## config.mk

```make
export PLATFORM = asap7
export DESIGN_NAME = latch_stage_skid
export DESIGN_NICKNAME = d
export VERILOG_FILES = /design/src/rtl/latch_stage_skid.sv
export SDC_FILE = /design/constraint.sdc
export NUM_CORES = 1
export LEC_CHECK = 0
export BUFFER_PORTS_ARGS = -buffer_cell BUFx3_ASAP7_75t_R
export CORE_MARGIN = 3
export CORE_UTILIZATION = 30
export CORNER = TC
export DETAILED_ROUTE_END_ITERATION = 10
export GPL_ROUTABILITY_DRIVEN = 1
export GPL_TIMING_DRIVEN = 0
export PLACE_DENSITY_LB_ADDON = 0.12
export REMOVE_ABC_BUFFERS = 1
export SYNTH_ARGS = -nofsm -noshare
export SYNTH_HDL_FRONTEND = slang
export SYNTH_SLANG_ARGS = --single-unit
```

## constraint.sdc

```tcl
# times in ps, capacitances in fF
create_clock -name clock -period 540 [get_ports clock]
set_input_delay 54 -clock clock [delete_from_list [all_inputs] [get_ports clock]]
set_output_delay 54 -clock clock [all_outputs]
set_load 0.5 [all_outputs]
```

## src/rtl/latch_stage_skid.sv

```systemverilog
// Pipeline-stage register for the register-writeback bundle, with a valid/ready
// handshake and a two-entry skid buffer so the stage runs at full rate under back-pressure.
module latch_stage_skid #(
   parameter int DATA_WIDTH  = 32,
   parameter int ADDR_WIDTH  = 5,
   parameter int SUPPRESS_R0 = 1
) (
   input  logic                  clock,
   input  logic                  reset,
   input  logic                  flush,
   input  logic                  in_valid,
   output logic                  in_ready,
   input  logic                  in_write_enable,
   input  logic [ADDR_WIDTH-1:0] in_write_address,
   input  logic [DATA_WIDTH-1:0] in_write_data,
   output logic                  out_valid,
   input  logic                  out_ready,
   output logic                  out_write_enable,
   output logic [ADDR_WIDTH-1:0] out_write_address,
   output logic [DATA_WIDTH-1:0] out_write_data,
   output logic [1:0]            occupancy
);

   // state | meaning
   // EMPTY | no bundle held; outputs show the last bundle with enable forced low
   // ONE   | main entry holds the bundle being presented downstream
   // FULL  | main presented, skid holds the next bundle; upstream is stalled
   typedef enum logic [1:0] {
      EMPTY = 2'd0,
      ONE   = 2'd1,
      FULL  = 2'd2
   } state_t;

   state_t state, state_nxt;

   logic                  main_we, skid_we;
   logic [ADDR_WIDTH-1:0] main_addr, skid_addr;
   logic [DATA_WIDTH-1:0] main_data, skid_data;

   logic in_fire, out_fire, cap_we, addr_zero;
   logic load_main_in, load_main_skid, load_skid, clear_we;

   assign in_ready  = (state != FULL);
   assign out_valid = (state != EMPTY);
   assign in_fire   = in_valid & in_ready;
   assign out_fire  = out_valid & out_ready;

   // Writes to $zero are turned into no-ops at capture; address and data are kept intact.
   assign addr_zero = (in_write_address == '0);
   assign cap_we    = in_write_enable & ~((SUPPRESS_R0 != 0) & addr_zero);

   always_comb begin
      state_nxt      = state;
      load_main_in   = 1'b0;
      load_main_skid = 1'b0;
      load_skid      = 1'b0;
      clear_we       = 1'b0;
      if (flush) begin
         state_nxt = EMPTY;
         clear_we  = 1'b1;
      end else begin
         case (state)
            EMPTY: begin
               if (in_fire) begin
                  state_nxt    = ONE;
                  load_main_in = 1'b1;
               end
            end
            ONE: begin
               if (in_fire && !out_fire) begin
                  state_nxt = FULL;
                  load_skid = 1'b1;
               end else if (in_fire && out_fire) begin
                  load_main_in = 1'b1;
               end else if (out_fire) begin
                  state_nxt = EMPTY;
               end
            end
            FULL: begin
               if (out_fire) begin
                  state_nxt      = ONE;
                  load_main_skid = 1'b1;
               end
            end
            default: state_nxt = EMPTY;
         endcase
      end
   end

   always_ff @(posedge clock) begin
      if (reset) begin
         state     <= EMPTY;
         main_we   <= 1'b0;
         main_addr <= '0;
         main_data <= '0;
         skid_we   <= 1'b0;
         skid_addr <= '0;
         skid_data <= '0;
      end else begin
         state <= state_nxt;
         if (clear_we) begin
            main_we <= 1'b0;
            skid_we <= 1'b0;
         end else begin
            if (load_main_in) begin
               main_we   <= cap_we;
               main_addr <= in_write_address;
               main_data <= in_write_data;
            end else if (load_main_skid) begin
               main_we   <= skid_we;
               main_addr <= skid_addr;
               main_data <= skid_data;
            end
            if (load_skid) begin
               skid_we   <= cap_we;
               skid_addr <= in_write_address;
               skid_data <= in_write_data;
            end
         end
      end
   end

   // Address and data stay visible when idle; only the enable is qualified by valid.
   assign out_write_enable  = main_we & out_valid;
   assign out_write_address = main_addr;
   assign out_write_data    = main_data;
   assign occupancy         = state;

endmodule

```

# ---- Word level (Yosys, flattened, before mapping)
# Cells that the tools add are included.
dict set report totals {
  word_cells 56
  out_inout_bits 42
  register_bits 78
}
dict set report op_classes {
  muxes 24
  bitwise 6
  n_reduce_logical 12
  n_eq_ne 7
}
# op count
set op_table {}
lappend op_table {{32-bit two-way mux} 2}
lappend op_table {{1-bit two-way mux} 13}
lappend op_table {{2-bit two-way mux} 5}
lappend op_table {{5-bit two-way mux} 2}
lappend op_table {{2-bit inequality test, second input constant} 3}
lappend op_table {{3-bit inequality test, second input constant} 2}
lappend op_table {{2-bit case mux with 3 select lines} 1}
lappend op_table {{5-bit zero test} 1}
lappend op_table {{1-bit AND} 4}
lappend op_table {{2-bit AND reduction} 2}
lappend op_table {{4-bit AND reduction} 1}
lappend op_table {{2-bit nonzero test} 2}
lappend op_table {{2-bit OR reduction} 2}
lappend op_table {{2-bit by 1-bit == test with 1-bit output, second input constant} 1}
lappend op_table {{2-bit == test, second input constant} 1}
lappend op_table {{1-bit logical AND} 2}
lappend op_table {{2-bit zero test} 1}
lappend op_table {{1-bit NOT} 2}
lappend op_table {{1-bit case mux with 2 select lines} 1}
lappend op_table {{1-bit zero test} 1}

# ---- Longest topological paths before layout
# Gate-level depths: netlist of run 1.
dict set report logic_depth {
  word_depth 9
  ltp_mapped 7
  mapped_depth_nobuf 4
}

# ---- Worst setup path after synthesis of run 1
# Ideal clock, no wire load.
dict set report synth_timing {
  path_kind {register -> register}
  start {register state[0] (netlist: occupancy[0])}
  end {register skid_data[0]}
  synth_period_minus_slack_ps 246.9
  path_stages_with_launch 8
  setup_ps 20.2
  t_arrival_ps 226.8
  path_buffers 3
  path_slack_ps 293.1
  cell_sequence {DFFHQNx1 -> BUFx6f -> OR2x2 -> OR4x1 -> BUFx6f -> BUFx12f -> NAND2x1 -> OA211x2}
}
dict set report synth_via {
  elab_chain_cells 8
  word_cells_on_any_way 11
}
# element line
set synth_rtl {}
lappend synth_rtl {{start: declaration} 34} ;# state_t state, state_nxt;
lappend synth_rtl {{start signal: assignment} 100} ;# state <= state_nxt;
lappend synth_rtl {{2-bit nonzero test} 44} ;# assign out_valid = (state != EMPTY);
lappend synth_rtl {{1-bit AND} 46} ;# assign out_fire = out_valid & out_ready;
lappend synth_rtl {{1-bit zero test} 70} ;# if (in_fire && !out_fire) begin
lappend synth_rtl {{1-bit logical AND} 70}
lappend synth_rtl {{1-bit two-way mux} 70}
lappend synth_rtl {{1-bit two-way mux (*)} 62} ;# case (state)
lappend synth_rtl {{1-bit two-way mux (*)} 58} ;# if (flush) begin
lappend synth_rtl {{2-bit AND reduction (no source line) (*)} -}
lappend synth_rtl {{end signal: assignment} 117} ;# skid_data <= in_write_data;
lappend synth_rtl {{end: declaration} 38} ;# logic [DATA_WIDTH-1:0] main_data, skid_data;
# Every way passes the cells marked *; elsewhere a longest branch is shown, timed or not.
# A chain may end at the register's enable or synchronous reset.

# ---- Worst setup path after layout of run 1
dict set report layout_timing {
  start {register state[0] (netlist: occupancy[0])}
  end {register skid_data[1]}
}
# The elaborated chain is that of the path after synthesis.

==> impl_metrics.tcl, run 1 <==
set metrics [dict create \
    synth_cell_types 26 \
    die_h_um 19.2 \
    slew_violations 0 \
    synth_xor_area_share_pct 0 \
    synth-main-ff-cell "DFFHQNx1" \
    fin_nets 519 \
    syn_inst 398 \
    viasPerCell 6.38 \
    setup_viol 0 \
    cts_buffers 9 \
    critPathRequiredTime_ps 591 \
    synthSimpleGateAreaFrac_pct 15.0 \
    powerDensity_mw_per_mm2 5450 \
    first_iter_violations 41 \
    clock-sinks 78 \
    fillers 821 \
    io_pins 85 \
    drc 0 \
    utilization_pct 38.3 \
    initial_core_util_pct 31.3 \
    post_dp_cell_area_sq_um 61.8 \
    status "complete, no violations" \
    critPathArrivalTime_ps 406 \
    syn2layout_area_growth_pct 22.2 \
    rsz0062_at_grt "no" \
    postCtsSetupRepairBufs 0 \
    synth-seq-area-share_pct 43.6 \
    grt_pass1_vias 3421 \
    synth.avg_cell_area_sq_um 0.131 \
    finalCritPeriodShare_pct 65.6 \
    final_area_sq_um 63.7 \
    place_ws_ps 144 \
    port_buffers 84 \
    multi_input_area_sq_um 22.7 \
    clock_path_buffers 2 \
    grt_pass1_wl_mm 1.93 \
    place_congestion 0.511 \
    overflow 0 \
    ys_ff_latch 78 \
    drive_gt1_share_pct 33.1 \
    start_kind "flop" \
    ctsResizeCount 0 \
    htreeDepth 3 \
    routed_wirelength_mm 1.23 \
    maxSlewHeadroom_pct 27.3 \
    synth_comb_area_leader "compound AO/OA/AOI/OAI gates" \
    synth_compound_area_share_pct 28.6 \
    dpl.hpwl_um 909 \
    async_flop_share_pct 0 \
    cts_hold_buf 0 \
    synth_area_sq_um 52.2 \
    dieArea_sq_um 368 \
    regArea_sq_um 22.7 \
    core_area_sq_um 167 \
    crit_path_max_fanout 16 \
    clk_latency_ps 64 \
    ant_nets 0 \
    first_pass_iters 4 \
    ys_warn_count 1 \
    hold_path.class "in2reg" \
    max_freq_mhz 2820 \
    vias 3668 \
    num_rows 47 \
    root_buffer "BUFx4" \
    finalHoldViolCount 0 \
    setup_ws_ps 186 \
    tns_ps 0 \
    final_common_cell "BUFx3" \
    synthAdderAreaFrac_pct 0 \
    diodes 0 \
    cellLeakagePower_nw 62.8 \
    holdWs_ps 10.2 \
    wire_per_inst_um 2.14 \
    cp-end-kind "flop" \
    fin_crit_ps 354 \
    globalRouteTotalUtil_pct 4.12 \
    cts_tree "built" \
    grt_start_max_net_pins 40 \
    peakVddDrop_uv 1320 \
    cts.clk_slew.worst_paths_ps 25 \
    tightest_slew_ps 233 \
    die_w_um 19.2 \
    maxCapViolCount 0 \
    layout_common_cells "BUFx3 (84), INVx1 (80), DFFHQNx1 (78)" \
    crit_type "reg2reg" \
    skew_ps 3.99 \
]
==> stage by stage <==
| stage | total power [mW] | std cells |
|---|---|---|
| 2_1_floorplan | 0.211 | 366 |
| 3_3_place_gp | 0.233 | 544 |
| 3_5_place_dp | 0.233 | 559 |
| 4_1_cts | 0.351 | 575 |
| 5_1_grt | 0.359 | 575 |
| 6_report | 0.347 | 575 |
==> worst paths after layout <==
check | depth (start not counted) | slack (ps) | end | start
setup / recovery | 7 | 186 | skid_data[1] | occupancy[0]
hold / removal | 3 | 10 | out_write_data[1] | in_write_data[1]
setup reg to reg | 7 | 186 | skid_data[1] | occupancy[0]
hold reg to reg | 1 | 53 | out_write_address[4] | out_write_address[4]
==> cell type report <==
class	instances	share of cell area, %
Multi-Input combinational cell	207	35.7
Tap cell	94	4.30
Clock buffer	15	2.88
Clock inverter	1	0.114
Timing Repair Buffer	99	15.8
Sequential cell	78	35.7
Inverter	81	5.58
==> state kept, by name (all words and copies together), names as in the netlist <==
| name | count |
|---|---|
| skid_we | 1 |
| main_we | 1 |
| out_write_data | 32 |
| skid_addr | 5 |
| out_write_address | 5 |
| occupancy | 2 |
| skid_data | 32 |
==> critical path, stage by stage, from the launching register on <==
cell and delay (ps):
DFFHQNx1 83, OR2x2 36, OR4x1 72, BUFx10 47, BUFx6f 27, BUFx6f 26
NAND2x1 13, OA211x2 27
==> kinds of logic (layout without fill, tap and decap cells) <==
group / after synthesis / count (layout)
AO/OA/AOI/OAI: 119 / 119
buffers and inverters: 113 / 196
AND/OR/NAND/NOR: 88 / 88
flip-flops: 78 / 78
==> synthesized netlist by cell type (all sizes together), types with 2 or more instances <==
| library cell | instances | share of area [%] |
|---|---|---|
| AOI22 | 34 | 9.5 |
| INV | 81 | 6.8 |
| AND2 | 2 | 0.34 |
| BUF | 32 | 6.0 |
| AOI21 | 38 | 8.5 |
| NAND2 | 39 | 6.5 |
| OR3 | 35 | 5.9 |
| AO221 | 3 | 0.84 |
| OA21 | 3 | 0.59 |
| OA211 | 37 | 8.3 |
| NOR2 | 3 | 0.50 |
| DFFHQN | 78 | 44 |
| AND3 | 4 | 0.67 |
==> power by group <==
part	internal (mW)	switching (mW)	total, mW
Sequential	0.178	0.00362	0.181
Clock	0.0624	0.0596	0.122
Combinational	0.0232	0.0210	0.0442
==> routing by layer <==
| metal | track usage, % | wire length (um) | up-vias | part of all wire (%) |
|---|---|---|---|---|
| M5 | 2.17 | 91 | 0 | 7.4 |
| M3 | 6.84 | 490 | 173 | 40 |
| M2 | 8.55 | 495 | 1954 | 40 |
| M1 | - | - | 1486 | - |
| M6 | 0 | 0 | 0 | 0 |
| M4 | 2.89 | 155 | 55 | 13 |
| M7 | 0 | 0 | - | 0 |
No activity file was read; power rests on OpenSTA's default activity.
==> run 2, diff against run 1 <==
clock period = 351 ps   (was 540 ps; I/O delays follow)
==> impl_metrics.tcl, run 2 (synthesis results as in run 1) <==
set metrics [dict create \
    status "complete, no violations" \
    port_buffers 84 \
    fin_nets 557 \
    cts_buffers 9 \
    grt_pass1_vias 3622 \
    routed_wirelength_mm 1.25 \
    critPathArrivalTime_ps 388 \
    layout_common_cells "BUFx3 (84), INVx1 (80), DFFHQNx1 (77)" \
    die_w_um 19.2 \
    slowest_delay_ps 83 \
    place_congestion 0.511 \
    num_rows 47 \
    globalRouteTotalUtil_pct 4.15 \
    maxSlewHeadroom_pct 26.9 \
    start_kind "flop" \
    die_h_um 19.2 \
    critPathRequiredTime_ps 399 \
    m3_length_um 522 \
    cts.clk_slew.worst_paths_ps 25 \
    htreeDepth 3 \
    finalCritPeriodShare_pct 97.0 \
    clock_path_buffers 2 \
    dpl.hpwl_um 909 \
    overflow 0 \
    maxCapViolCount 0 \
    highest_layer "M5" \
    setup_ws_ps 10.7 \
    core_area_sq_um 167 \
    skew_ps 4.14 \
    wire_per_inst_um 2.03 \
    crit_type "reg2reg" \
    dp_cells 559 \
    powerDensity_mw_per_mm2 8150 \
    setup_viol 0 \
    crit_path_max_fanout 14 \
    max_freq_mhz 2940 \
    ant_nets 0 \
    grt_start_max_net_pins 40 \
    fin_crit_ps 340 \
    syn2layout_area_growth_pct 27.6 \
    viasPerCell 6.18 \
    finalHoldViolCount 0 \
    first_iter_violations 43 \
    critPathTopFamily "buffers and inverters" \
    dieArea_sq_um 368 \
    rr_startpoint "occupancy[1]" \
    tightest_slew_ps 234 \
    grt_pass1_wl_mm 1.96 \
    utilization_pct 40.0 \
    final_common_cell "BUFx3" \
    clock-sinks 78 \
    cp-end-kind "flop" \
    worstPathCellList "INVx2 -> AND4x1 -> BUFx6f -> BUFx10 -> BUFx10 -> AOI22x1 -> AOI21x1" \
    fin_cells 613 \
    peakVddDrop_uv 2040 \
    crit_top_cell "BUFx10" \
    slew_violations 0 \
    diodes 0 \
    place_ws_ps -25.7 \
    cellLeakagePower_nw 65.5 \
    crit_path_top_delay_cell "AND4x1" \
    drc 0 \
    hold_path.class "in2reg" \
    root_buffer "BUFx4" \
    crit_buf_inv 4 \
    critical_path.startpoint "occupancy[1]" \
    clk_latency_ps 64 \
    initial_core_util_pct 31.3 \
    drive_gt1_share_pct 38.3 \
    cts_tree "built" \
    dr_wl_m4_um 146 \
    first_pass_iters 4 \
    min_from "flush" \
    vias 3790 \
    io_pins 85 \
    wl_m2_um 507 \
    fillers 822 \
]
[run 2: what timing repair did]
action / CTS / global route
hold buffers: 36 / 2
setup buffers: 0 / 0
endpoints found under the setup margin: 2 / 6
gates cloned: 0 / 0
resized for setup: 1 / 1
hold endpoints to repair: 66 / 2
[run 2: cell type report]
class / instances / area (sq um) / area share [%]
Multi-Input combinational cell: 207 / 22.7 / 34.2
Clock inverter: 1 / 0.0729 / 0.110
Sequential cell: 78 / 22.8 / 34.2
Tap cell: 94 / 2.74 / 4.12
Timing Repair Buffer: 137 / 12.8 / 19.3
Inverter: 81 / 3.56 / 5.35
Clock buffer: 15 / 1.84 / 2.76
[run 2: through the flow]
| stage | area [sq um] | total power [mW] | hold WS (ps) | setup TNS (ps) |
|---|---|---|---|---|
| final | 66.5 | 0.542 | 5.61 | 0 |
| after CTS | 66.4 | 0.548 | 0.529 | 0 |
| after global routing | 66.5 | 0.560 | 1.77 | -0.0600 |
| after global placement | 59.1 | 0.359 | 53.0 | -13096 |
| after detailed placement | 61.8 | 0.359 | 53.3 | -901 |
| after floorplan | 49.0 | 0.324 | 29.8 | -7491 |
[run 2: worst register-to-register path, stage by stage (launching register included)]
cell,delay [ps]
DFFHQNx1,73
INVx2,28
AND4x1,83
BUFx6f,43
BUFx10,33
BUFx10,28
AOI22x1,22
AOI21x1,13
[run 2: per-layer routing]
| metal | vias to the layer above | global-route usage [%] |
|---|---|---|
| M1 | 1562 | - |
| M2 | 2019 | 8.66 |
| M3 | 158 | 7.21 |
| M4 | 51 | 2.80 |
| M5 | 0 | 1.81 |
| M6 | 0 | 0 |
| M7 | - | 0 |
[run 2: final timing paths]
path         slack [ps]              endpoint  cells past startpoint
max                  11     out_write_data[0]                      7
min                   6               main_we                      3
max reg2reg          11     out_write_data[0]                      7
min reg2reg          53  out_write_address[4]                      1
[run 2: power breakdown]
group / switching, mW / internal, mW
combinational: 0.0345 / 0.0410
sequential: 0.00557 / 0.273
clock: 0.0920 / 0.0960
